The PDK used here is ASAP7 with modified .lib files: the timing, capacitance and power values were changed, while the .lef, .gds and wire RC files are unchanged. All results below are for the modified .lib, and differ from what the original PDK gives.

## src/rtl/rns_pkg.sv

```systemverilog
// Shared RNS definitions: address width, per-domain residue width and the
// packed residue-word width helper. Used by the store queue and data memory.
package rns_pkg;

  localparam int unsigned DATA_ADDR_W = 8;
  localparam int unsigned RESIDUE_W   = 8;

  // Width of a full residue word: one byte per domain, Domain1 in the MSBs.
  function automatic int unsigned word_w(input int unsigned num_domains);
    return num_domains * RESIDUE_W;
  endfunction

endpackage

```

## src/rtl/sq_fwd_match.sv

```systemverilog
// Store-to-load forwarding match for rns_store_queue.
// Compares the load address against every occupied entry and returns the
// data of the youngest match (the entry closest to tail).
// Ports:
//   ent_addr_i / ent_data_i : entry address / residue-word arrays
//   occ_i                   : per-entry occupancy
//   tail_i                  : next write slot (youngest entry is tail-1)
//   ld_addr_i               : load read address
//   ld_hit_o                : any occupied entry matches
//   ld_fwd_data_o           : youngest matching data, 0 when no match
module sq_fwd_match
  import rns_pkg::*;
#(
  parameter int unsigned WORD_W = 8,
  parameter int unsigned DEPTH  = 4
) (
  input  logic [DATA_ADDR_W-1:0]     ent_addr_i [DEPTH],
  input  logic [WORD_W-1:0]          ent_data_i [DEPTH],
  input  logic [DEPTH-1:0]           occ_i,
  input  logic [$clog2(DEPTH)-1:0]   tail_i,
  input  logic [DATA_ADDR_W-1:0]     ld_addr_i,
  output logic                       ld_hit_o,
  output logic [WORD_W-1:0]          ld_fwd_data_o
);

  localparam int unsigned PTR_W = $clog2(DEPTH);

  logic [PTR_W-1:0] idx;
  logic             found;

  // Walk from youngest (tail-1) to oldest; the first match wins.
  always_comb begin
    found         = 1'b0;
    idx           = '0;
    ld_fwd_data_o = '0;
    for (int unsigned k = 0; k < DEPTH; k++) begin
      idx = tail_i - PTR_W'(k + 1);
      if (!found && occ_i[idx] && (ent_addr_i[idx] == ld_addr_i)) begin
        found         = 1'b1;
        ld_fwd_data_o = ent_data_i[idx];
      end
    end
    ld_hit_o = found;
  end

endmodule

```

## src/rtl/rns_store_queue.sv

```systemverilog
// In-order store queue feeding the RNS data memory write port, with
// store-to-load forwarding of the youngest pending data.
// Ports:
//   clk, reset                : clock, async active-low reset
//   st_valid/st_ready/st_addr/st_data : store enqueue handshake
//   drain_hold                : inhibit draining this cycle
//   data_wr_addr/datamem_wr_data/store_to_mem : memory write port (head entry)
//   ld_addr/ld_hit/ld_fwd_data: load forwarding
//   sq_empty/sq_count         : occupancy status
module rns_store_queue
  import rns_pkg::*;
#(
  parameter int unsigned NUM_DOMAINS = 1,
  parameter int unsigned DEPTH       = 4
) (
  input  logic                                clk,
  input  logic                                reset,
  input  logic                                st_valid,
  output logic                                st_ready,
  input  logic [DATA_ADDR_W-1:0]              st_addr,
  input  logic [word_w(NUM_DOMAINS)-1:0]      st_data,
  input  logic                                drain_hold,
  output logic [DATA_ADDR_W-1:0]              data_wr_addr,
  output logic [word_w(NUM_DOMAINS)-1:0]      datamem_wr_data,
  output logic                                store_to_mem,
  input  logic [DATA_ADDR_W-1:0]              ld_addr,
  output logic                                ld_hit,
  output logic [word_w(NUM_DOMAINS)-1:0]      ld_fwd_data,
  output logic                                sq_empty,
  output logic [$clog2(DEPTH+1)-1:0]          sq_count
);

  localparam int unsigned WORD_W = word_w(NUM_DOMAINS);
  localparam int unsigned PTR_W  = $clog2(DEPTH);
  localparam int unsigned CNT_W  = $clog2(DEPTH + 1);

  logic [DATA_ADDR_W-1:0] addr_q [DEPTH];
  logic [WORD_W-1:0]      data_q [DEPTH];
  logic [PTR_W-1:0]       head_q, head_d;
  logic [PTR_W-1:0]       tail_q, tail_d;
  logic [CNT_W-1:0]       count_q, count_d;
  logic [DEPTH-1:0]       occ;
  logic [PTR_W-1:0]       rel;
  logic                   enq;
  logic                   deq;

  // Status and handshake derive from registered count only.
  assign sq_empty     = (count_q == '0);
  assign sq_count     = count_q;
  assign st_ready     = (count_q != CNT_W'(DEPTH));
  assign store_to_mem = !sq_empty && !drain_hold;
  assign enq          = st_valid && st_ready;
  assign deq          = store_to_mem;

  assign data_wr_addr    = sq_empty ? '0 : addr_q[head_q];
  assign datamem_wr_data = sq_empty ? '0 : data_q[head_q];

  // Pointer and occupancy next-state.
  always_comb begin
    head_d  = head_q;
    tail_d  = tail_q;
    count_d = count_q;
    if (enq) tail_d = tail_q + PTR_W'(1);
    if (deq) head_d = head_q + PTR_W'(1);
    count_d = count_q + CNT_W'(enq) - CNT_W'(deq);
  end

  always_ff @(posedge clk or negedge reset) begin
    if (!reset) begin
      head_q  <= '0;
      tail_q  <= '0;
      count_q <= '0;
    end else begin
      head_q  <= head_d;
      tail_q  <= tail_d;
      count_q <= count_d;
    end
  end

  // Entry storage, written at tail on accept.
  always_ff @(posedge clk or negedge reset) begin
    if (!reset) begin
      for (int unsigned i = 0; i < DEPTH; i++) begin
        addr_q[i] <= '0;
        data_q[i] <= '0;
      end
    end else if (enq) begin
      addr_q[tail_q] <= st_addr;
      data_q[tail_q] <= st_data;
    end
  end

  // Entry i is occupied when its distance from head is below count.
  always_comb begin
    occ = '0;
    rel = '0;
    for (int unsigned i = 0; i < DEPTH; i++) begin
      rel    = PTR_W'(i) - head_q;
      occ[i] = (CNT_W'(rel) < count_q);
    end
  end

  sq_fwd_match #(
    .WORD_W (WORD_W),
    .DEPTH  (DEPTH)
  ) u_fwd (
    .ent_addr_i    (addr_q),
    .ent_data_i    (data_q),
    .occ_i         (occ),
    .tail_i        (tail_q),
    .ld_addr_i     (ld_addr),
    .ld_hit_o      (ld_hit),
    .ld_fwd_data_o (ld_fwd_data)
  );

endmodule

```

## config.mk

```make
export PLATFORM = asap7
export DESIGN_NAME = rns_store_queue
export DESIGN_NICKNAME = d
export VERILOG_FILES = /design/src/rtl/rns_pkg.sv /design/src/rtl/sq_fwd_match.sv /design/src/rtl/rns_store_queue.sv
export SDC_FILE = /design/constraint.sdc
export NUM_CORES = 1
export LEC_CHECK = 0
export BUFFER_PORTS_ARGS = -buffer_cell BUFx2_ASAP7_75t_R
export CAP_MARGIN = 20
export CORE_MARGIN = 1.2
export CORE_UTILIZATION = 50
export CORNER = TC
export CTS_BUF_LIST = BUFx8_ASAP7_75t_R
export DETAILED_ROUTE_END_ITERATION = 10
export GPL_TIMING_DRIVEN = 0
export PLACE_DENSITY = 0.76
export SLEW_MARGIN = 20
export SYNTH_ARGS = -nofsm -noshare
export SYNTH_HDL_FRONTEND = slang
export SYNTH_SLANG_ARGS = --single-unit
export TC_NLDM_LIB_FILES = /design/modified/asap7sc7p5t_AO_RVT_TT_nldm_211120.lib /design/modified/asap7sc7p5t_INVBUF_RVT_TT_nldm_220122.lib /design/modified/asap7sc7p5t_OA_RVT_TT_nldm_211120.lib /design/modified/asap7sc7p5t_SIMPLE_RVT_TT_nldm_211120.lib /design/modified/asap7sc7p5t_SEQ_RVT_TT_nldm_220123.lib
```

## constraint.sdc

```tcl
# times in ps, capacitances in fF
create_clock -name clk -period 900 [get_ports clk]
set_input_delay 45 -clock clk [delete_from_list [all_inputs] [get_ports clk]]
set_output_delay 45 -clock clk [all_outputs]
set_load 1 [all_outputs]
```

## asap7_excerpts/config.mk

```make
# Some lines of asap7/config.mk
# The design's config.mk overrides what is set with ?=.
export DONT_USE_CELLS          = *x1p*_ASAP7* *xp*_ASAP7*
export DONT_USE_CELLS          += SDF* ICG*
export IO_PLACER_H             ?= M4
export IO_PLACER_V             ?= M5
export PLACE_DENSITY ?= 0.60
export MIN_ROUTING_LAYER       ?= M2
export MIN_CLK_ROUTING_LAYER   ?= M4
export MAX_ROUTING_LAYER       ?= M7
```

## asap7_excerpts/tech.lef

```lef
# Some lines of asap7/lef/asap7_tech_1x_201209.lef
LAYER M1
  TYPE ROUTING ;
  DIRECTION VERTICAL ;
  PITCH 0.036 ;
  WIDTH 0.018 ;
END M1
LAYER M2
  TYPE ROUTING ;
  DIRECTION HORIZONTAL ;
  WIDTH 0.018 ;
  PITCH 0.045 0.036 ;
END M2
LAYER M3
  TYPE ROUTING ;
  DIRECTION VERTICAL ;
  PITCH 0.036 ;
  WIDTH 0.018 ;
END M3
LAYER M4
  TYPE ROUTING ;
  DIRECTION HORIZONTAL ;
  PITCH 0.048 ;
  WIDTH 0.024 ;
END M4
LAYER M5
  TYPE ROUTING ;
  DIRECTION VERTICAL ;
  PITCH 0.048 ;
  WIDTH 0.024 ;
END M5
LAYER M6
  TYPE ROUTING ;
  DIRECTION HORIZONTAL ;
  PITCH 0.064 ;
  WIDTH 0.032 ;
END M6
LAYER M7
  TYPE ROUTING ;
  DIRECTION VERTICAL ;
  PITCH 0.064 ;
  WIDTH 0.032 ;
  TYPE ROUTING ;
  DIRECTION VERTICAL ;
END M7
# Some lines of asap7/lef/asap7sc7p5t_28_R_1x_220121a.lef
SITE asap7sc7p5t
  CLASS CORE ;
  SIZE 0.054 BY 0.270 ;
END asap7sc7p5t
```

## asap7_excerpts/setRC.tcl

```tcl
# Some lines of asap7/setRC.tcl
# kohm/um and fF/um, for estimates until the routed wires are extracted.
set_layer_rc -layer M2 -resistance 4.62311E-02 -capacitance 1.84542E-01
set_layer_rc -layer M3 -resistance 3.63251E-02 -capacitance 1.53955E-01
set_layer_rc -layer M4 -resistance 2.03083E-02 -capacitance 1.89434E-01
set_layer_rc -layer M5 -resistance 1.93005E-02 -capacitance 1.71593E-01
set_layer_rc -layer M6 -resistance 1.18619E-02 -capacitance 1.76146E-01
set_layer_rc -layer M7 -resistance 1.25311E-02 -capacitance 1.47030E-01
set_wire_rc -signal -resistance 3.23151E-02 -capacitance 1.73323E-01
set_wire_rc -clock -resistance 5.13971E-02 -capacitance 1.44549E-01
```

## asap7_excerpts/modified/cells.lib

```liberty
/* modified .lib: these are not the original PDK's values */
/* Excerpt of the modified library that the flow read. Cells: for some kinds of gate, the type with
   the most total area after synthesis of the first run. It also covers part of the worst setup path
   after layout of the first run. Some of that path's arcs have their delay table, with only the
   index points near the path's slews and loads. Where several tables fit an arc's edges, the
   slowest sets its delay; tables that set no delay on this path are left out. The other tables are
   samples, cut to their first index points. All files have the units and conditions of the first.
   Other cells, attributes and tables are omitted. */
/* /design/modified/asap7sc7p5t_AO_RVT_TT_nldm_211120.lib (modified) */
library (asap7sc7p5t_AO_RVT_TT_nldm_211120) {
  delay_model : table_lookup;
  capacitive_load_unit (1,ff);
  leakage_power_unit : "1pW";
  time_unit : "1ps";
  voltage_unit : "1V";
  nom_voltage : 0.7;
  lu_table_template (delay_template_7x7_x1) {
    variable_1 : input_net_transition;
    variable_2 : total_output_net_capacitance;
  }
  power_lut_template (power_template_7x7_x1) {
    variable_1 : input_transition_time;
    variable_2 : total_output_net_capacitance;
  }
  cell (AO21x1_ASAP7_75t_R) {
    area : 0.08748;
    leakage_power () {
      value : 118.906;
    }
    pin (Y) {
      direction : output;
      function : "(A1 * A2) + (B)";
      internal_power () {
        related_pin : "B";
        when : "(!A1 * !A2)";
        rise_power (power_template_7x7_x1) {
          index_1 ("5, 10");
          index_2 ("0.72, 1.44");
          values ( \
            "0.118254, 0.122997", \
            "0.113387, 0.117862" \
          );
        }
      }
    }
    pin (A1) {
      direction : input;
      capacitance : 0.561585;
    }
    pin (A2) {
      direction : input;
      capacitance : 0.57572;
    }
    pin (B) {
      direction : input;
      capacitance : 0.576444;
    }
  }
  cell (AOI221x1_ASAP7_75t_R) {
    area : 0.20412;
    pin (Y) {
      direction : output;
      function : "(!A1 * !B1 * !C) + (!A1 * !B2 * !C) + (!A2 * !B1 * !C) + (!A2 * !B2 * !C)";
      timing () {
        related_pin : "A1";
        timing_sense : negative_unate;
        timing_type : combinational;
        when : "(A2 * !B1 * !B2 * !C)";
        cell_fall (delay_template_7x7_x1) {
          index_1 ("20, 40");
          index_2 ("0.72, 1.44");
          values ( \
            "21.3723, 26.0009", \
            "27.9317, 32.935" \
          );
        }
      }
    }
    pin (A1) {
      direction : input;
      capacitance : 0.8911;
    }
    pin (A2) {
      direction : input;
      capacitance : 0.843817;
    }
    pin (B1) {
      direction : input;
      capacitance : 0.89078;
    }
    pin (B2) {
      direction : input;
      capacitance : 0.849516;
    }
    pin (C) {
      direction : input;
      capacitance : 0.877947;
    }
  }
}
/* /design/modified/asap7sc7p5t_INVBUF_RVT_TT_nldm_220122.lib (modified) */
library (asap7sc7p5t_INVBUF_RVT_TT_nldm_211120) {
  lu_table_template (delay_template_7x7_x1) {
    variable_1 : input_net_transition;
    variable_2 : total_output_net_capacitance;
  }
  cell (BUFx12f_ASAP7_75t_R) {
    area : 0.26244;
    pin (Y) {
      direction : output;
      function : "A";
      timing () {
        related_pin : "A";
        timing_sense : positive_unate;
        timing_type : combinational;
        cell_rise (delay_template_7x7_x1) {
          index_1 ("5, 10, 20");
          index_2 ("5.76, 11.52, 23.04");
          values ( \
            "21.2607, 24.8853, 31.1807", \
            "23.7454, 27.3658, 33.6679", \
            "28.2716, 31.8746, 38.1812" \
          );
        }
      }
    }
    pin (A) {
      direction : input;
      capacitance : 1.92116;
    }
  }
  cell (BUFx2_ASAP7_75t_R) {
    area : 0.0729;
    leakage_power () {
      value : 181.447;
    }
    pin (Y) {
      direction : output;
      function : "A";
    }
    pin (A) {
      direction : input;
      capacitance : 0.438109;
    }
  }
  cell (INVx1_ASAP7_75t_R) {
    area : 0.04374;
    leakage_power () {
      value : 38.8807;
    }
    pin (Y) {
      direction : output;
      function : "!A";
    }
    pin (A) {
      direction : input;
      capacitance : 0.477345;
    }
  }
  cell (INVx6_ASAP7_75t_R) {
    area : 0.11664;
    pin (Y) {
      direction : output;
      function : "!A";
      timing () {
        related_pin : "A";
        timing_sense : negative_unate;
        timing_type : combinational;
        cell_rise (delay_template_7x7_x1) {
          index_1 ("20, 40");
          index_2 ("5.76, 11.52");
          values ( \
            "16.4975, 22.3291", \
            "22.1549, 30.214" \
          );
        }
      }
    }
    pin (A) {
      direction : input;
      capacitance : 2.68148;
    }
  }
}
/* /design/modified/asap7sc7p5t_OA_RVT_TT_nldm_211120.lib (modified) */
library (asap7sc7p5t_OA_RVT_TT_nldm_211120) {
  lu_table_template (delay_template_7x7_x1) {
    variable_1 : input_net_transition;
    variable_2 : total_output_net_capacitance;
  }
  power_lut_template (power_template_7x7_x1) {
    variable_1 : input_transition_time;
    variable_2 : total_output_net_capacitance;
  }
  cell (OA211x2_ASAP7_75t_R) {
    area : 0.11664;
    leakage_power () {
      value : 142.601;
    }
    pin (Y) {
      direction : output;
      function : "(A1 * B * C) + (A2 * B * C)";
      internal_power () {
        related_pin : "C";
        when : "(!A1 * A2 * B)";
        rise_power (power_template_7x7_x1) {
          index_1 ("5, 10");
          index_2 ("1.44, 2.88");
          values ( \
            "0.193398, 0.199751", \
            "0.191372, 0.197868" \
          );
        }
      }
    }
    pin (A1) {
      direction : input;
      capacitance : 0.453926;
    }
    pin (A2) {
      direction : input;
      capacitance : 0.480724;
    }
    pin (B) {
      direction : input;
      capacitance : 0.366245;
    }
    pin (C) {
      direction : input;
      capacitance : 0.376142;
    }
  }
  cell (OAI21x1_ASAP7_75t_R) {
    area : 0.11664;
    pin (Y) {
      direction : output;
      function : "(!A1 * !A2) + (!B)";
      timing () {
        related_pin : "A2";
        timing_sense : negative_unate;
        timing_type : combinational;
        cell_rise (delay_template_7x7_x1) {
          index_1 ("40, 80");
          index_2 ("0.72, 1.44, 2.88");
          values ( \
            "24.8793, 29.9767, 39.0716", \
            "32.0676, 38.2904, 49.7325" \
          );
        }
      }
    }
    pin (A1) {
      direction : input;
      capacitance : 1.03453;
    }
    pin (A2) {
      direction : input;
      capacitance : 0.885822;
    }
    pin (B) {
      direction : input;
      capacitance : 1.16314;
    }
  }
}
/* /design/modified/asap7sc7p5t_SIMPLE_RVT_TT_nldm_211120.lib (modified) */
library (asap7sc7p5t_SIMPLE_RVT_TT_nldm_211120) {
  lu_table_template (delay_template_7x7_x1) {
    variable_1 : input_net_transition;
    variable_2 : total_output_net_capacitance;
  }
  cell (AND2x2_ASAP7_75t_R) {
    area : 0.08748;
    leakage_power () {
      value : 196.22;
    }
    pin (Y) {
      direction : output;
      function : "(A * B)";
      timing () {
        related_pin : "A";
        timing_sense : positive_unate;
        timing_type : combinational;
        cell_rise (delay_template_7x7_x1) {
          index_1 ("5, 10");
          index_2 ("1.44, 2.88");
          values ( \
            "14.7162, 17.4298", \
            "15.6335, 18.339" \
          );
        }
      }
    }
    pin (A) {
      direction : input;
      capacitance : 0.449493;
    }
    pin (B) {
      direction : input;
      capacitance : 0.489479;
    }
  }
  cell (FAx1_ASAP7_75t_R) {
    area : 0.20412;
    leakage_power () {
      value : 286.455;
    }
    pin (CON) {
      direction : output;
      function : "(!A * !B) + (!A * !CI) + (!B * !CI)";
      timing () {
        related_pin : "A";
        timing_sense : negative_unate;
        timing_type : combinational;
        cell_rise (delay_template_7x7_x1) {
          index_1 ("5, 10");
          index_2 ("0.72, 1.44, 2.88");
          values ( \
            "27.0067, 34.929, 50.687", \
            "29.2563, 37.2542, 52.9929" \
          );
        }
      }
    }
    pin (SN) {
      direction : output;
      function : "(A * B * !CI) + (A * !B * CI) + (!A * B * CI) + (!A * !B * !CI)";
    }
    pin (A) {
      direction : input;
      capacitance : 1.35195;
    }
    pin (B) {
      direction : input;
      capacitance : 1.47757;
    }
    pin (CI) {
      direction : input;
      capacitance : 1.1059;
    }
  }
  cell (NAND2x1_ASAP7_75t_R) {
    area : 0.08748;
    leakage_power () {
      value : 97.622;
    }
    pin (Y) {
      direction : output;
      function : "(!A) + (!B)";
    }
    pin (A) {
      direction : input;
      capacitance : 0.782245;
    }
    pin (B) {
      direction : input;
      capacitance : 0.782361;
    }
  }
  cell (NAND3x2_ASAP7_75t_R) {
    area : 0.2916;
    pin (Y) {
      direction : output;
      function : "(!A) + (!B) + (!C)";
      timing () {
        related_pin : "A";
        timing_sense : negative_unate;
        timing_type : combinational;
        cell_rise (delay_template_7x7_x1) {
          index_1 ("20, 40, 80");
          index_2 ("2.88, 5.76, 11.52, 23.04");
          values ( \
            "22.0733, 29.3946, 43.6471, 71.3714", \
            "29.2604, 37.9312, 52.0741, 80.043", \
            "39.7688, 51.4523, 69.5094, 98.1743" \
          );
        }
      }
    }
    pin (A) {
      direction : input;
      capacitance : 2.08863;
    }
    pin (B) {
      direction : input;
      capacitance : 2.04165;
    }
    pin (C) {
      direction : input;
      capacitance : 1.88389;
    }
  }
  cell (NOR2x1_ASAP7_75t_R) {
    area : 0.08748;
    leakage_power () {
      value : 119.812;
    }
    pin (Y) {
      direction : output;
      function : "(!A * !B)";
      timing () {
        related_pin : "A";
        timing_sense : negative_unate;
        timing_type : combinational;
        cell_fall (delay_template_7x7_x1) {
          index_1 ("20, 40, 80");
          index_2 ("0.72, 1.44");
          values ( \
            "15.1637, 18.2337", \
            "20.1012, 24.4088", \
            "27.1799, 32.6434" \
          );
        }
      }
    }
    pin (A) {
      direction : input;
      capacitance : 0.811102;
    }
    pin (B) {
      direction : input;
      capacitance : 0.823916;
    }
  }
  cell (OR3x1_ASAP7_75t_R) {
    area : 0.08748;
    leakage_power () {
      value : 68.1627;
    }
    pin (Y) {
      direction : output;
      function : "(A) + (B) + (C)";
      timing () {
        related_pin : "A";
        timing_sense : positive_unate;
        timing_type : combinational;
        cell_rise (delay_template_7x7_x1) {
          index_1 ("5, 10, 20");
          index_2 ("0.72, 1.44");
          values ( \
            "10.1116, 12.4374", \
            "11.3851, 13.7065", \
            "13.5701, 15.8971" \
          );
        }
      }
    }
    pin (A) {
      direction : input;
      capacitance : 0.538273;
    }
    pin (B) {
      direction : input;
      capacitance : 0.503286;
    }
    pin (C) {
      direction : input;
      capacitance : 0.503547;
    }
  }
  cell (TIEHIx1_ASAP7_75t_R) {
    area : 0.04374;
    leakage_power () {
      value : 0.587478;
    }
    pin (H) {
      direction : output;
      function : "1";
    }
  }
  cell (XNOR2x2_ASAP7_75t_R) {
    area : 0.16038;
    leakage_power () {
      value : 238.902;
    }
    pin (Y) {
      direction : output;
      function : "(A * B) + (!A * !B)";
      timing () {
        related_pin : "A";
        timing_sense : positive_unate;
        timing_type : combinational;
        when : "B";
        cell_rise (delay_template_7x7_x1) {
          index_1 ("5, 10");
          index_2 ("1.44, 2.88");
          values ( \
            "28.8239, 33.6883", \
            "30.3436, 35.2075" \
          );
        }
      }
    }
    pin (A) {
      direction : input;
      capacitance : 0.885116;
    }
    pin (B) {
      direction : input;
      capacitance : 0.855717;
    }
  }
}
/* /design/modified/asap7sc7p5t_SEQ_RVT_TT_nldm_220123.lib (modified) */
library (asap7sc7p5t_SEQ_RVT_TT_nldm_220123) {
  lu_table_template (delay_template_7x7) {
    variable_1 : input_net_transition;
    variable_2 : total_output_net_capacitance;
  }
  power_lut_template (passive_power_template_7x1) {
    variable_1 : input_transition_time;
  }
  cell (DFFASRHQNx1_ASAP7_75t_R) {
    area : 0.37908;
    leakage_power () {
      value : 268.356;
    }
    pin (QN) {
      direction : output;
      function : "IQN";
      timing () {
        related_pin : "CLK";
        timing_sense : non_unate;
        timing_type : rising_edge;
        cell_fall (delay_template_7x7) {
          index_1 ("20, 40, 80");
          index_2 ("1.44, 2.88, 5.76");
          values ( \
            "56.263, 64.3525, 76.3066", \
            "61.3049, 69.3968, 81.3544", \
            "68.6191, 76.7133, 88.6742" \
          );
        }
      }
    }
    pin (CLK) {
      direction : input;
      capacitance : 0.388835;
      internal_power () {
        when : "(!D * !RESETN * !SETN * !QN)";
        rise_power (passive_power_template_7x1) {
          index_1 ("5, 10, 20");
          values ( \
            "0.328427, 0.324853, 0.31885" \
          );
        }
      }
    }
    pin (D) {
      direction : input;
      capacitance : 0.47181;
    }
    pin (RESETN) {
      direction : input;
      capacitance : 0.621424;
    }
    pin (SETN) {
      direction : input;
      capacitance : 0.906738;
    }
    ff (IQN,IQNN) {
      clear : "!SETN";
      clocked_on : "CLK";
      next_state : "!D";
      preset : "!RESETN";
    }
  }
}
```

# results with the modified .lib
* The excerpt's cells in the synthesized netlist of the first run
** Instances and area
- DFFASRHQNx1 :: count 71, area 26.915 sq um
- AO21x1 :: count 134, area 11.722 sq um
- OA211x2 :: count 68, area 7.932 sq um
- NAND2x1 :: count 89, area 7.786 sq um
- AND2x2 :: count 71, area 6.211 sq um
- NOR2x1 :: count 67, area 5.861 sq um
- XNOR2x2 :: count 30, area 4.811 sq um
- BUFx2 :: count 52, area 3.791 sq um
- INVx1 :: count 54, area 2.362 sq um
- OR3x1 :: count 18, area 1.575 sq um
- BUFx12f :: count 5, area 1.312 sq um
- OAI21x1 :: count 11, area 1.283 sq um
- NAND3x2 :: count 1, area 0.292 sq um
- AOI221x1 :: count 1, area 0.204 sq um
- FAx1 :: count 1, area 0.204 sq um
- INVx6 :: count 1, area 0.117 sq um
- TIEHIx1 :: count 1, area 0.044 sq um
- types not in the excerpt (24) :: count 176, area 20.295 sq um
- total :: count 851, area 102.716 sq um

* Slew, load and delay along the final worst setup path of the first run
Loads are pin plus wire capacitance. Wire resistance can move a delay away from a plain table lookup.
** Start of the path
- Path kind :: register -> output
- Launch clock arrival :: 73.1 ps
** Arcs
- DFFASRHQNx1 :: pins CLK->QN, transitions rise->fall, wire delay to the input 0.0 ps, slew at the input 22.0 ps, load capacitance 2.60 fF, arc delay 63.2 ps, arrival at the output 136.3 ps
- BUFx12f :: pins A->Y, transitions fall->fall, wire delay to the input 0.2 ps, slew at the input 32.6 ps, load capacitance 14.34 fF, arc delay 39.4 ps, arrival at the output 176.0 ps
- INVx6 :: pins A->Y, transitions fall->rise, wire delay to the input 2.3 ps, slew at the input 22.7 ps, load capacitance 4.48 fF, arc delay 15.8 ps, arrival at the output 194.1 ps
- BUFx12f :: pins A->Y, transitions rise->rise, wire delay to the input 0.3 ps, slew at the input 16.7 ps, load capacitance 9.98 fF, arc delay 29.0 ps, arrival at the output 223.3 ps
- BUFx12f :: pins A->Y, transitions rise->rise, wire delay to the input 1.4 ps, slew at the input 19.1 ps, load capacitance 8.80 fF, arc delay 29.1 ps, arrival at the output 253.9 ps
- AOI211x1 :: pins A2->Y, transitions rise->fall, wire delay to the input 1.4 ps, slew at the input 18.1 ps, load capacitance 1.79 fF, arc delay 26.4 ps, arrival at the output 281.7 ps
- OAI21x1 :: pins A2->Y, transitions fall->rise, wire delay to the input 0.3 ps, slew at the input 40.5 ps, load capacitance 0.94 fF, arc delay 26.5 ps, arrival at the output 308.5 ps
- AOI221x1 :: pins A1->Y, transitions rise->fall, wire delay to the input 0.1 ps, slew at the input 29.3 ps, load capacitance 0.44 fF, arc delay 22.6 ps, arrival at the output 331.2 ps
- OA211x2 :: pins B->Y, transitions fall->fall, wire delay to the input 0.0 ps, slew at the input 25.1 ps, load capacitance 3.01 fF, arc delay 64.8 ps, arrival at the output 396.0 ps
- NAND3x2 :: pins A->Y, transitions fall->rise, wire delay to the input 0.3 ps, slew at the input 29.4 ps, load capacitance 6.43 fF, arc delay 34.6 ps, arrival at the output 430.9 ps
- NOR2x1 :: pins A->Y, transitions rise->fall, wire delay to the input 1.3 ps, slew at the input 53.2 ps, load capacitance 0.75 fF, arc delay 22.6 ps, arrival at the output 454.8 ps
- AO221x1 :: pins B1->Y, transitions fall->fall, wire delay to the input 0.1 ps, slew at the input 21.8 ps, load capacitance 0.62 fF, arc delay 32.4 ps, arrival at the output 487.3 ps
- AO22x2 :: pins B2->Y, transitions fall->fall, wire delay to the input 0.0 ps, slew at the input 12.2 ps, load capacitance 0.48 fF, arc delay 26.3 ps, arrival at the output 513.6 ps
- BUFx2 :: pins A->Y, transitions fall->fall, wire delay to the input 0.0 ps, slew at the input 8.8 ps, load capacitance 1.20 fF, arc delay 26.9 ps, arrival at the output 540.6 ps
** End of the path
- Arrival time :: 540.7 ps
- Required time :: 855.0 ps
- Setup slack :: 314.3 ps

# results with the modified .lib
==> reports/qor.json, run 1 <==
{
  "vias_per_cell": {"value": 7.502},
  "initial_core_util": {"value": 51.32, "unit": "%"},
  "antenna-diode-count": {"value": 0},
  "setup.worst_path.start_class": {"value": "flop"},
  "holdCritPathClass": {"value": "input pin to flop"},
  "cts_inserted_buffers": {"value": 9},
  "drt-initial-drc-count": {"value": 245},
  "synth.distinct_cells": {"value": 41},
  "maximum_number_of_pins_on_one_net_before_global_route_repair": {"value": 28},
  "status": {"value": "finished clean"},
  "max-vdd-ir-drop": {"value": 2.588, "unit": "mV"},
  "dp_hpwl": {"value": 2040, "unit": "um"},
  "fraction_of_the_cycle_the_final_worst_path_needs": {"value": 65.08, "unit": "%"},
  "synth.top_cell.area_share": {"value": 26.20, "unit": "%"},
  "seqCellArea": {"value": 26.91, "unit": "um2"},
  "syn_avg_cell_area": {"value": 0.1207, "unit": "um2"},
  "dieArea": {"value": 280.0, "unit": "um2"},
  "wl_m2": {"value": 1014, "unit": "um"},
  "cp.required": {"value": 855, "unit": "ps"},
  "worst_pin_slew": {"value": 111.7, "unit": "ps"},
  "design.core.area": {"value": 200.2, "unit": "um2"},
  "grt_util_all_layers": {"value": 10.30, "unit": "%"},
  "synthToLayoutAreaGrowth": {"value": 12.68, "unit": "%"},
  "ys_async_rst_share": {"value": 100.0, "unit": "%"},
  "timing.max_cap.violations": {"value": 0},
  "achievable-frequency": {"value": 1.707, "unit": "GHz"},
  "reg2reg_slack": {"value": 445, "unit": "ps"},
  "synth.cell_area": {"value": 102.7, "unit": "um2"},
  "die-height": {"value": 16.73, "unit": "um"},
  "crit_reg_reg_endpoint": {"value": "sq_count[2]$_DFF_PN0_"},
  "cts_tree": {"value": "built"},
  "setup_viol_count_final": {"value": 0},
  "multi_input_area": {"value": 66.72, "unit": "um2"},
  "fin_tns_setup": {"value": 0, "unit": "ps"},
  "routed_wl": {"value": 2459, "unit": "um"},
  "numPortBuffers": {"value": 51},
  "postSynth.topFlopCell": {"value": "DFFASRHQNx1_ASAP7_75t_R"},
  "synth_top_cell_by_area": {"value": "DFFASRHQNx1_ASAP7_75t_R"},
  "detail_route.drc_violations": {"value": 0},
  "ctsLongestPathBuffers": {"value": 2},
  "grt_first_pass_wirelength": {"value": 3721, "unit": "um"},
  "endpoint_kind": {"value": "output port"},
  "placer_congestion": {"value": 0.6707},
  "horizontal_extent_of_the_die": {"value": 16.73, "unit": "um"},
  "post_synth_main_area_contributors": {"value": "DFFASRHQNx1_ASAP7_75t_R, AO21x1_ASAP7_75t_R, OA211x2_ASAP7_75t_R"},
  "max-slew-margin-rel": {"value": 65.11, "unit": "%"},
  "post-cts-setup-buffer-count": {"value": 0},
  "regToRegStartpoint": {"value": "sq_count[1]$_DFF_PN0_"},
  "post_drt_wl_per_cell": {"value": 2.246, "unit": "um"},
  "hold_path.startpoint": {"value": "st_data[2]"},
  "fillerInstances": {"value": 1118},
  "r2r_cells": {"value": 11},
  "rsz0062_at_grt": {"value": "false"},
  "num-nets-final": {"value": 1015},
  "cts.sinks": {"value": 71},
  "clock_tree_skew_after_final_layout": {"value": 3.691, "unit": "ps"},
  "wl_m3": {"value": 1120, "unit": "um"},
  "grt_remaining_overflow": {"value": 0},
  "synth_cells": {"value": 851},
  "clock_tree.htree_level_count": {"value": 3},
  "min_path_cells": {"value": 2},
  "antenna_violating_nets_post_route": {"value": 0},
  "arrival_time_of_data_at_the_critical_path_endpoint": {"value": 541, "unit": "ps"},
  "final_cell_count_no_fill": {"value": 1095},
  "synth_seq_cells": {"value": 71},
  "final.min_clock_period": {"value": 585.7, "unit": "ps"},
  "clock_pin_slew_reported_for_the_worst_setup_and_hold_paths_after_clock_tree_synthesis": {"value": 22, "unit": "ps"},
  "rows": {"value": 52},
  "report.final.hold_viol_count": {"value": 0},
  "i_o_pin_total": {"value": 59},
  "detailroute.wirelength.m4": {"value": 241, "unit": "um"},
  "insertion_delay": {"value": 74, "unit": "ps"},
  "worst_hold_path.endpoint": {"value": "data_q[26]$_DFFE_PN0P_"},
  "clock_tree_root_buffer_cell": {"value": "BUFx8_ASAP7_75t_R"},
  "numPlacedInstances": {"value": 1078},
  "tritonroute_pass_1_iters": {"value": 4},
  "worst_setup_path_category": {"value": "flop to output port"},
  "vias": {"value": 8215},
  "powerDensity": {"value": 11100, "unit": "nW/um2"},
  "fin_util": {"value": 57.82, "unit": "%"},
  "drive_above_1_share": {"value": 41.07, "unit": "%"},
  "timing_max_transition_violations_final": {"value": 0},
  "grt_pass1_vias": {"value": 6970},
  "synth.yosys.seq_area_share": {"value": 26.20, "unit": "%"},
  "cp_max_fo": {"value": 10},
  "synth.yosys.warnings": {"value": 1},
  "p_leak": {"value": 90.60, "unit": "nW"}
}
what timing repair did:
| action | in CTS | in global routing |
|---|---|---|
| hold endpoints to repair | 25 | 0 |
| setup endpoints to repair | 0 | 0 |
| hold buffers | 1 | 0 |
| gates resized for setup | 0 | 0 |
stage by stage:
step                hold slack [ps]  setup slack (ps)  power, mW  area (um2)
floorplan                     26.17             452.7      1.053       105.8
global placement              71.92             398.7      1.185       112.5
detailed placement            72.04             397.1      1.192       113.2
CTS                           4.260             316.7      1.277       115.7
global route                  3.033             293.5      1.325       115.7
finish                        5.189             314.3      1.285       115.7
final cells by class:
class                   count  share of cell area (%)
clock buffers               9                   1.361
well taps                 104                   2.620
clock inverters             7                  0.7811
plain buffers              72                   5.669
multi-input cells         652                   57.65
tie cells                  71                   2.683
flip-flops and latches     71                   23.26
repair buffers             54                   3.842
inverters                  55                   2.142
cell families (layout without fill, tap and decap cells):
group,Yosys count,in the layout,synth area share [%]
compound gates,307,307,31.24
simple gates,296,296,25.99
buf+inv,127,197,8.801
flops,71,71,26.20
xor+xnor,48,48,7.523
fa+ha+maj,1,1,0.1987
other cells,1,71,0.04258
critical path, cell delays in order, from the launching register on:
cell and delay (ps):
DFFASRHQNx1_ASAP7_75t_R 63, BUFx12f_ASAP7_75t_R 39, INVx6_ASAP7_75t_R 16, BUFx12f_ASAP7_75t_R 29, BUFx12f_ASAP7_75t_R 29, AOI211x1_ASAP7_75t_R 26, OAI21x1_ASAP7_75t_R 27, AOI221x1_ASAP7_75t_R 23
OA211x2_ASAP7_75t_R 65, NAND3x2_ASAP7_75t_R 35, NOR2x1_ASAP7_75t_R 23, AO221x1_ASAP7_75t_R 32, AO22x2_ASAP7_75t_R 26, BUFx2_ASAP7_75t_R 27
registers in the layout, summed over array words and instances, names as in the netlist:
register,cells
addr_q,32
data_q,32
head_q,2
sq_count,3
tail_q,2
worst max-delay path by stage:
stage	from	endpoint	slack (ps)	depth (start not counted)
final	tail_q[1]$_DFFE_PN0P_	ld_fwd_data[4]	314	13
after global routing	tail_q[1]$_DFFE_PN0P_	ld_fwd_data[4]	294	13
after CTS	tail_q[1]$_DFFE_PN0P_	ld_fwd_data[4]	317	13
after detailed placement	tail_q[1]$_DFFE_PN0P_	ld_fwd_data[4]	397	13
after global placement	tail_q[1]$_DFFE_PN0P_	ld_fwd_data[4]	399	13
after floorplan	tail_q[1]$_DFFE_PN0P_	ld_fwd_data[4]	453	12
power breakdown:
group | total (mW) | leakage [nW] | switching (mW) | internal, mW
Combinational | 0.945 | 75.7 | 0.384 | 0.561
Clock | 0.0857 | 3.50 | 0.0334 | 0.0523
Sequential | 0.254 | 11.4 | 0.0573 | 0.197
layout by cell type (no fill, tap or decap), types with 9 or more instances in the layout:
master                     n
NOR2x1_ASAP7_75t_R        67
AND2x2_ASAP7_75t_R        71
OR3x1_ASAP7_75t_R         18
BUFx3_ASAP7_75t_R         12
BUFx8_ASAP7_75t_R          9
AND3x1_ASAP7_75t_R        16
OA211x2_ASAP7_75t_R       68
DFFASRHQNx1_ASAP7_75t_R   71
NAND2x1_ASAP7_75t_R       89
XNOR2x2_ASAP7_75t_R       30
BUFx2_ASAP7_75t_R        103
XOR2x2_ASAP7_75t_R        16
OAI21x1_ASAP7_75t_R       11
AOI21x1_ASAP7_75t_R       12
OR2x2_ASAP7_75t_R         15
AO21x1_ASAP7_75t_R       134
OA21x2_ASAP7_75t_R        57
TIEHIx1_ASAP7_75t_R       71
INVx1_ASAP7_75t_R         54
synth_stat cells, types with 7 or more instances:
| library cell | count |
|---|---|
| XNOR2x2_ASAP7_75t_R | 30 |
| DFFASRHQNx1_ASAP7_75t_R | 71 |
| OR3x1_ASAP7_75t_R | 18 |
| OA211x2_ASAP7_75t_R | 68 |
| NOR2x1_ASAP7_75t_R | 67 |
| NAND2x1_ASAP7_75t_R | 89 |
| OA21x2_ASAP7_75t_R | 57 |
| AO21x1_ASAP7_75t_R | 134 |
| XOR2x2_ASAP7_75t_R | 16 |
| OR2x2_ASAP7_75t_R | 15 |
| AND4x1_ASAP7_75t_R | 7 |
| INVx1_ASAP7_75t_R | 54 |
| AOI21x1_ASAP7_75t_R | 12 |
| AND2x2_ASAP7_75t_R | 71 |
| AND3x1_ASAP7_75t_R | 16 |
| BUFx2_ASAP7_75t_R | 52 |
| BUFx3_ASAP7_75t_R | 11 |
| OAI21x1_ASAP7_75t_R | 11 |
per-layer routing:
metal,vias to the layer above,track usage (%)
M7,-,0
M6,0,0
M5,2,2.716
M4,68,1.303
M3,594,19.49
M2,4450,26.83
M1,3101,-
Note: power is estimated with default switching activity, not from simulation.
==> run 2, diff against run 1 <==
PLACE_DENSITY = 0.79   (was 0.76)
clock period = 510 ps   (was 900 ps; I/O delays follow)
# results with the modified .lib
==> run 2 against run 1 <==
  * The flow now finishes with violations (negative setup slack)
  * Final cell count rose by 2.8%
  * Via count is 1.4% higher
  * Sequential power up 77%
  * Core utilization up 1.8 points
  * Critical path depth fell by 2
  * Combinational power increased by 84%
  * First-iteration DRC count decreased by 14%
  * Critical path type unchanged
  * Worst hold slack improved by 4.5 ps
  * Largest power group unchanged
  * Non-clock buffer count increased by 30
  * Critical endpoint is now ld_fwd_data[0]
  * Clock skew is 0.20 ps lower
  * Die area unchanged
  * Global-route usage increased by 0.39 points
==> reports/qor.json, run 2 (same netlist as run 1, synthesis figures left out) <==
{
  "status": {"value": "finished, violations left"},
  "violations": {"value": "negative setup slack"},
  "timing.max_cap.violations": {"value": 0, "change": "unchanged"},
  "worst_setup_path_category": {"value": "flop to output port"},
  "powerDensity": {"value": 19580, "unit": "nW/um2", "change": "+76%"},
  "clock_pin_slew_reported_for_the_worst_setup_and_hold_paths_after_clock_tree_synthesis": {"value": 22, "unit": "ps", "change": "about the same"},
  "setup.worst_path.start_class": {"value": "flop"},
  "i_o_pin_total": {"value": 59, "change": "unchanged"},
  "endpoint_kind": {"value": "output port"},
  "grt_util_all_layers": {"value": 10.69, "unit": "%", "change": "+0.39 points"},
  "switching_share": {"value": 36.50, "unit": "%", "change": "-0.46 points"},
  "most_common_cell_after_layout_fill_and_taps_aside": {"value": "AO21x1_ASAP7_75t_R"},
  "regToRegStartpoint": {"value": "sq_count[1]$_DFF_PN0_"},
  "cp.required": {"value": 485, "unit": "ps", "change": "-370 ps"},
  "fillerInstances": {"value": 1122, "change": "+0.36%"},
  "design.core.area": {"value": 200.2, "unit": "um2", "change": "unchanged"},
  "layout.cells.most_common_list": {"value": "AO21x1_ASAP7_75t_R, BUFx2_ASAP7_75t_R, NAND2x1_ASAP7_75t_R"},
  "numPortBuffers": {"value": 51, "change": "unchanged"},
  "p_leak": {"value": 97.42, "unit": "nW", "change": "+7.5%"},
  "grt_pass1_vias": {"value": 7225, "change": "+3.7%"},
  "cp_max_fo": {"value": 5, "change": "-5"},
  "drive_above_1_share": {"value": 43.84, "unit": "%", "change": "+2.8 points"},
  "max-slew-margin-rel": {"value": 71.90, "unit": "%", "change": "+6.8 points"},
  "arrival_time_of_data_at_the_critical_path_endpoint": {"value": 537, "unit": "ps", "change": "-4 ps"},
  "die-height": {"value": 16.73, "unit": "um", "change": "unchanged"},
  "fraction_of_the_cycle_the_final_worst_path_needs": {"value": 110.3, "unit": "%"},
  "grt_remaining_overflow": {"value": 0, "change": "unchanged"},
  "p_int": {"value": 1.485, "unit": "mW", "change": "+83%"},
  "num-nets-final": {"value": 1046, "change": "+3.1%"},
  "grt_first_pass_wirelength": {"value": 3852, "unit": "um", "change": "+3.5%"},
  "startpoint": {"value": "tail_q[1]$_DFFE_PN0P_"},
  "tritonroute_pass_1_iters": {"value": 4, "change": "unchanged"},
  "post_drt_wl_per_cell": {"value": 2.232, "unit": "um", "change": "-0.62%"},
  "routed_wl": {"value": 2513, "unit": "um", "change": "+2.2%"},
  "cts_inserted_buffers": {"value": 9, "change": "unchanged"},
  "final.min_clock_period": {"value": 562.7, "unit": "ps"},
  "power.combinational.fraction": {"value": 74.5, "unit": "%", "change": "+0.9 points"},
  "antenna_violating_nets_post_route": {"value": 0, "change": "unchanged"},
  "wl_m3": {"value": 1200, "unit": "um", "change": "+7.1%"},
  "initial_core_util": {"value": 51.32, "unit": "%", "change": "unchanged"},
  "antenna-diode-count": {"value": 0, "change": "unchanged"},
  "insertion_delay": {"value": 74, "unit": "ps", "change": "about the same"},
  "report.final.hold_viol_count": {"value": 0, "change": "unchanged"},
  "final.hold.worst_slack": {"value": 9.661, "unit": "ps", "change": "+4.472 ps"},
  "holdCritPathClass": {"value": "input pin to flop"},
  "max-vdd-ir-drop": {"value": 4.909, "unit": "mV", "change": "+90%"},
  "setup_viol_count_final": {"value": 9, "change": "+9"},
  "maximum_number_of_pins_on_one_net_before_global_route_repair": {"value": 26, "change": "-7.1%"},
  "vias": {"value": 8326, "change": "+1.4%"},
  "horizontal_extent_of_the_die": {"value": 16.73, "unit": "um", "change": "unchanged"},
  "detailroute.wirelength.m4": {"value": 245, "unit": "um", "change": "+1.7%"},
  "power.net_switching": {"value": 853.4, "unit": "uW", "change": "+80%"},
  "achievable-frequency": {"value": 1.777, "unit": "GHz"},
  "dieArea": {"value": 280.0, "unit": "um2", "change": "unchanged"},
  "clock_power_share": {"value": 6.3, "unit": "%", "change": "-0.4 points"},
  "worst_pin_slew": {"value": 89.93, "unit": "ps", "change": "-21.73 ps"},
  "hold_path.startpoint": {"value": "st_data[0]"},
  "overall_power": {"value": 2.338, "unit": "mW", "change": "+82%"},
  "cts.sinks": {"value": 71, "change": "unchanged"},
  "fin_ws": {"value": -52.67, "unit": "ps", "change": "-367.0 ps"},
  "dp_hpwl": {"value": 2046, "unit": "um", "change": "+0.28%"},
  "rows": {"value": 52, "change": "unchanged"},
  "wl_m2": {"value": 988, "unit": "um", "change": "-2.6%"},
  "clock_tree.htree_level_count": {"value": 3, "change": "unchanged"},
  "ctsLongestPathBuffers": {"value": 2, "change": "unchanged"},
  "cts_tree": {"value": "built"},
  "detail_route.drc_violations": {"value": 0, "change": "unchanged"},
  "rsz0062_at_grt": {"value": "true"},
  "synthToLayoutAreaGrowth": {"value": 16.27, "unit": "%"},
  "clock_tree_skew_after_final_layout": {"value": 3.494, "unit": "ps", "change": "-0.1975 ps"},
  "drt-initial-drc-count": {"value": 211, "change": "-14%"},
  "timing_max_transition_violations_final": {"value": 0, "change": "unchanged"},
  "sequentialPowerShare": {"value": 19.2, "unit": "%", "change": "-0.6 points"},
  "clock_tree_root_buffer_cell": {"value": "BUFx8_ASAP7_75t_R"},
  "placer_congestion": {"value": 0.6726, "change": "+0.28%"},
  "vias_per_cell": {"value": 7.394, "change": "-1.4%"}
}
-- run 2: cell count changes in the layout (fill, tap and decap cells not counted), moves of 3 or more --
| cell | before | now |
|---|---|---|
| BUFx3_ASAP7_75t_R | 12 | 26 |
| AO21x2_ASAP7_75t_R | 0 | 3 |
| BUFx6f_ASAP7_75t_R | 1 | 7 |
| AO21x1_ASAP7_75t_R | 134 | 131 |
| BUFx2_ASAP7_75t_R | 103 | 109 |
-- run 2: metal layers --
layer  track usage [%]  up-vias  part of all wire, %
M4               1.234       80                  9.7
M2               26.85     4473                   39
M3               21.36      607                   48
M5               2.558        0                  3.1
M6                   0        0                    0
M7                   0        -                    0
M1                   -     3166                    -
-- run 2: final cells by class --
class                           count  area [um2]  share of cell area (%)
Tie cell                           71       3.106                   2.600
Timing Repair Buffer               87       7.669                   6.422
Clock inverter                      7      0.5978                  0.5005
Multi-Input combinational cell    653       67.39                   56.43
Tap cell                          104       3.033                   2.539
Clock buffer                        9       1.575                   1.319
Buffer                             69       6.619                   5.543
Sequential cell                    71       26.91                   22.54
Inverter                           55       2.522                   2.112
-- run 2: what timing repair did --
action / in CTS / in global routing
hold buffers: 19 / 0
hold endpoints to repair: 95 / 0
resized for setup: 29 / 13
pin swaps: 2 / 14
cloned: 4 / 0
endpoints found under the setup margin: 9 / 9
setup buffers: 7 / 6
-- run 2: power groups by stage --
stage / registers (mW) / clock network [mW] / logic [mW]
2_1_floorplan: 0.425 / 0 / 1.43
3_5_place_dp: 0.449 / 0 / 1.66
3_3_place_gp: 0.447 / 0 / 1.64
5_1_grt: 0.453 / 0.154 / 1.81
6_report: 0.449 / 0.147 / 1.74
4_1_cts: 0.445 / 0.148 / 1.72
-- run 2: worst max-delay path, stage by stage, from the launching register on --
cell	delay [ps]
DFFASRHQNx1_ASAP7_75t_R	65
BUFx3_ASAP7_75t_R	44
NAND2x1_ASAP7_75t_R	16
OA211x2_ASAP7_75t_R	52
AO21x1_ASAP7_75t_R	29
XNOR2x1_ASAP7_75t_R	34
OA211x2_ASAP7_75t_R	62
AND5x2_ASAP7_75t_R	26
AND3x4_ASAP7_75t_R	20
OA211x2_ASAP7_75t_R	50
AO221x1_ASAP7_75t_R	35
BUFx3_ASAP7_75t_R	27
-- run 2: stage by stage --
step | TNS [ps] | instances | util, % | worst slack [ps] | instance area [um2]
5_1_grt | -502.5 | 1126 | 59.67 | -67.10 | 119.4
2_1_floorplan | 0 | 921 | - | 82.18 | 105.8
3_5_place_dp | 0 | 1079 | 56.68 | 30.50 | 113.4
4_1_cts | -338.7 | 1123 | 59.40 | -49.04 | 118.9
3_3_place_gp | 0 | 1076 | 56.22 | 30.98 | 112.5
6_report | -371.6 | 1126 | 59.67 | -52.67 | 119.4
-- run 2: final timing paths --
path / to / slack (ps) / cells after the start
max: ld_fwd_data[0] / -53 / 11
min: data_q[16]$_DFFE_PN0P_ / 10 / 3
max reg2reg: sq_count[2]$_DFF_PN0_ / 56 / 11
min reg2reg: data_q[15]$_DFFE_PN0P_ / 73 / 2
max in group asynchronous: addr_q[27]$_DFFE_PN0P_ / 385 / 6
min in group asynchronous: data_q[20]$_DFFE_PN0P_ / 21 / 4
==> run 3, diff against run 2 <==
SETUP_SLACK_MARGIN = 30.0   (was unset)
# results with the modified .lib
==> run 3 against run 2 <==
  * The flow still finishes with violations (negative setup slack)
  * Count of clock-buffer cells in the layout did not move
  * Sequential share of layout area rose by 0.16 points
  * Clock power barely moved
  * Via count fell by 0.80%
  * Final cell count fell by 0.27%
  * Critical path depth did not move
  * Register-to-register slack barely moved
  * First-iteration DRC count rose by 1.9%
  * Flip-flop and latch count did not move
  * Combinational power barely moved
  * Routed wire length fell by 1.8%
  * Critical endpoint unchanged
  * Largest cell class unchanged
==> reports/qor.json, run 3 (same netlist as run 1, synthesis figures left out) <==
{
  "drive_above_1_share": {"value": 43.08, "unit": "%", "change": "-0.75 points"},
  "clock_tree.htree_level_count": {"value": 3, "change": "unchanged"},
  "achievable-frequency": {"value": 1.800, "unit": "GHz", "change": "+1.3%"},
  "detailroute.wirelength.m4": {"value": 244, "unit": "um", "change": "-0.41%"},
  "final_cell_count_no_fill": {"value": 1123, "change": "-0.27%"},
  "grt_util_all_layers": {"value": 10.56, "unit": "%", "change": "-0.13 points"},
  "setup.worst_path.start_class": {"value": "flop"},
  "status": {"value": "finished, violations left"},
  "clock_tree_skew_after_final_layout": {"value": 3.740, "unit": "ps", "change": "+0.2456 ps"},
  "grt_remaining_overflow": {"value": 0, "change": "unchanged"},
  "cp_max_fo": {"value": 10, "change": "+5"},
  "clock_pin_slew_reported_for_the_worst_setup_and_hold_paths_after_clock_tree_synthesis": {"value": 22, "unit": "ps", "change": "about the same"},
  "wl_m3": {"value": 1186, "unit": "um", "change": "-1.2%"},
  "i_o_pin_total": {"value": 59, "change": "unchanged"},
  "tritonroute_pass_1_iters": {"value": 4, "change": "unchanged"},
  "maximum_number_of_pins_on_one_net_before_global_route_repair": {"value": 26, "change": "unchanged"},
  "die-height": {"value": 16.73, "unit": "um", "change": "unchanged"},
  "ctsLongestPathBuffers": {"value": 2, "change": "unchanged"},
  "multi_input_area": {"value": 66.76, "unit": "um2", "change": "-0.93%"},
  "fillerInstances": {"value": 1112, "change": "-0.89%"},
  "timing.max_cap.violations": {"value": 0, "change": "unchanged"},
  "cp.required": {"value": 485, "unit": "ps", "change": "about the same"},
  "powerDensity": {"value": 19410, "unit": "nW/um2", "change": "-0.89%"},
  "max-slew-margin-rel": {"value": 72.33, "unit": "%", "change": "+0.44 points"},
  "cts_tree": {"value": "built"},
  "timing.critical_path.max_delay_family": {"value": "compound AO/OA/AOI/OAI gates"},
  "grt_first_pass_wirelength": {"value": 3814, "unit": "um", "change": "-0.99%"},
  "max-vdd-ir-drop": {"value": 4.911, "unit": "mV", "change": "about the same"},
  "holdCritPathClass": {"value": "input pin to flop"},
  "path_cells": {"value": "BUFx12f, BUFx12f, OA21x2, AO21x1, XNOR2x1, OA211x2, AND5x1, AND3x1, OA211x2, AO221x1, BUFx3"},
  "initial_core_util": {"value": 51.32, "unit": "%", "change": "unchanged"},
  "numPlacedInstances": {"value": 1079, "change": "unchanged"},
  "insertion_delay": {"value": 74, "unit": "ps", "change": "about the same"},
  "p_leak": {"value": 96.78, "unit": "nW", "change": "-0.65%"},
  "fin_tns_setup": {"value": -329.0, "unit": "ps", "change": "+42.65 ps"},
  "cp_slowest_cell": {"value": "DFFASRHQNx1_ASAP7_75t_R"},
  "dieArea": {"value": 280.0, "unit": "um2", "change": "unchanged"},
  "design.core.area": {"value": 200.2, "unit": "um2", "change": "unchanged"},
  "most_common_cell_after_layout_fill_and_taps_aside": {"value": "AO21x1_ASAP7_75t_R"},
  "placement_setup_slack": {"value": 30.50, "unit": "ps", "change": "unchanged"},
  "grt_pass1_vias": {"value": 7186, "change": "-0.54%"},
  "drt-initial-drc-count": {"value": 215, "change": "+1.9%"},
  "detail_route.drc_violations": {"value": 0, "change": "unchanged"},
  "crit_path_max_incr_delay": {"value": 67, "unit": "ps", "change": "+2 ps"},
  "overall_power": {"value": 2.301, "unit": "mW", "change": "-1.6%"},
  "cts.sinks": {"value": 71, "change": "unchanged"},
  "setup_viol_count_final": {"value": 9, "change": "unchanged"},
  "final.hold.worst_slack": {"value": 9.795, "unit": "ps", "change": "+0.1339 ps"},
  "antenna-diode-count": {"value": 0, "change": "unchanged"},
  "final.min_clock_period": {"value": 555.7, "unit": "ps", "change": "-6.992 ps"},
  "report.final.hold_viol_count": {"value": 0, "change": "unchanged"},
  "routed_wl": {"value": 2469, "unit": "um", "change": "-1.8%"},
  "post_drt_wl_per_cell": {"value": 2.199, "unit": "um", "change": "-1.5%"},
  "vias": {"value": 8259, "change": "-0.80%"},
  "fraction_of_the_cycle_the_final_worst_path_needs": {"value": 109.0, "unit": "%", "change": "-1.4 points"},
  "antenna_violating_nets_post_route": {"value": 0, "change": "unchanged"},
  "vias_per_cell": {"value": 7.354, "change": "-0.54%"},
  "horizontal_extent_of_the_die": {"value": 16.73, "unit": "um", "change": "unchanged"},
  "endpoint_kind": {"value": "output port"},
  "violations": {"value": "negative setup slack"},
  "fin_ws": {"value": -45.68, "unit": "ps", "change": "+6.992 ps"},
  "rsz0062_at_grt": {"value": "true"},
  "cts_inserted_buffers": {"value": 9, "change": "unchanged"},
  "num-nets-final": {"value": 1043, "change": "-0.29%"},
  "arrival_time_of_data_at_the_critical_path_endpoint": {"value": 530, "unit": "ps", "change": "-7 ps"},
  "timing_max_transition_violations_final": {"value": 0, "change": "unchanged"},
  "clock_tree_root_buffer_cell": {"value": "BUFx8_ASAP7_75t_R"},
  "critical_path_buf_inv_count": {"value": 3, "change": "+1"},
  "rows": {"value": 52, "change": "unchanged"},
  "numPortBuffers": {"value": 51, "change": "unchanged"},
  "worst_setup_path_category": {"value": "flop to output port"},
  "worst_pin_slew": {"value": 88.54, "unit": "ps", "change": "-1.397 ps"},
  "placer_congestion": {"value": 0.6726, "change": "unchanged"},
  "reg2reg_slack": {"value": 55, "unit": "ps", "change": "about the same"},
  "seqCellArea": {"value": 26.91, "unit": "um2", "change": "unchanged"},
  "wl_m2": {"value": 978, "unit": "um", "change": "-1.0%"},
  "dp_hpwl": {"value": 2046, "unit": "um", "change": "unchanged"},
  "layout.cells.most_common_list": {"value": "AO21x1_ASAP7_75t_R, BUFx2_ASAP7_75t_R, NAND2x1_ASAP7_75t_R"},
  "synthToLayoutAreaGrowth": {"value": 15.46, "unit": "%"}
}
run 3: path summary, 6_finish.rpt:
kind	start	endpoint	cells past startpoint
setup / recovery	tail_q[1]$_DFFE_PN0P_	ld_fwd_data[0]	11
hold / removal	st_data[0]	data_q[16]$_DFFE_PN0P_	3
setup reg to reg	sq_count[1]$_DFF_PN0_	sq_count[2]$_DFF_PN0_	11
hold reg to reg	data_q[15]$_DFFE_PN0P_	data_q[15]$_DFFE_PN0P_	2
max in group asynchronous	reset	addr_q[11]$_DFFE_PN0P_	6
min in group asynchronous	reset	data_q[20]$_DFFE_PN0P_	4
run 3: per-layer routing:
layer / global-route usage (%) / share of wire (%) / up-vias
M6: 0 / 0 / 0
M2: 26.78 / 40 / 4417
M4: 1.206 / 9.9 / 63
M3: 21.11 / 48 / 622
M5: 2.256 / 2.4 / 0
M1: - / - / 3157
M7: 0 / 0 / -
run 3: cell type report:
cell class | count | share of cell area, %
buffer | 72 | 5.889
clock buffer | 9 | 1.328
clock inverter | 7 | 0.5041
inverter | 55 | 2.127
multi-input combinational | 652 | 56.29
sequential | 71 | 22.69
tap | 104 | 2.557
tie | 71 | 2.619
timing repair buffer | 82 | 5.987
run 3: worst min-delay path: cells and delay by family:
kind                   cells  cell delay (ps)
AO/OA/AOI/OAI              1               24
buffers and inverters      2               50
run 3: power breakdown:
| group | total, mW | internal [mW] | switching (mW) |
|---|---|---|---|
| registers | 0.449 | 0.347 | 0.101 |
| clock network | 0.147 | 0.0905 | 0.0565 |
| logic | 1.71 | 1.02 | 0.683 |
| total | 2.30 | 1.46 | 0.841 |
run 3: per-stage QoR:
stage	instance area [um2]	util [%]
6_report	118.6	59.25
5_1_grt	118.6	59.25
4_1_cts	118.4	59.16
3_5_place_dp	113.4	56.68
3_3_place_gp	112.5	56.22
2_1_floorplan	105.8	-
run 3: repair_timing:
item                                    in CTS  in global routing
cloned                                       3                  1
hold buffers                                19                  0
endpoints found under the setup margin       9                  9
pin swaps                                    0                  3
hold endpoints to repair                    95                  0
resized for setup                           21                  9
setup buffers                                4                  1
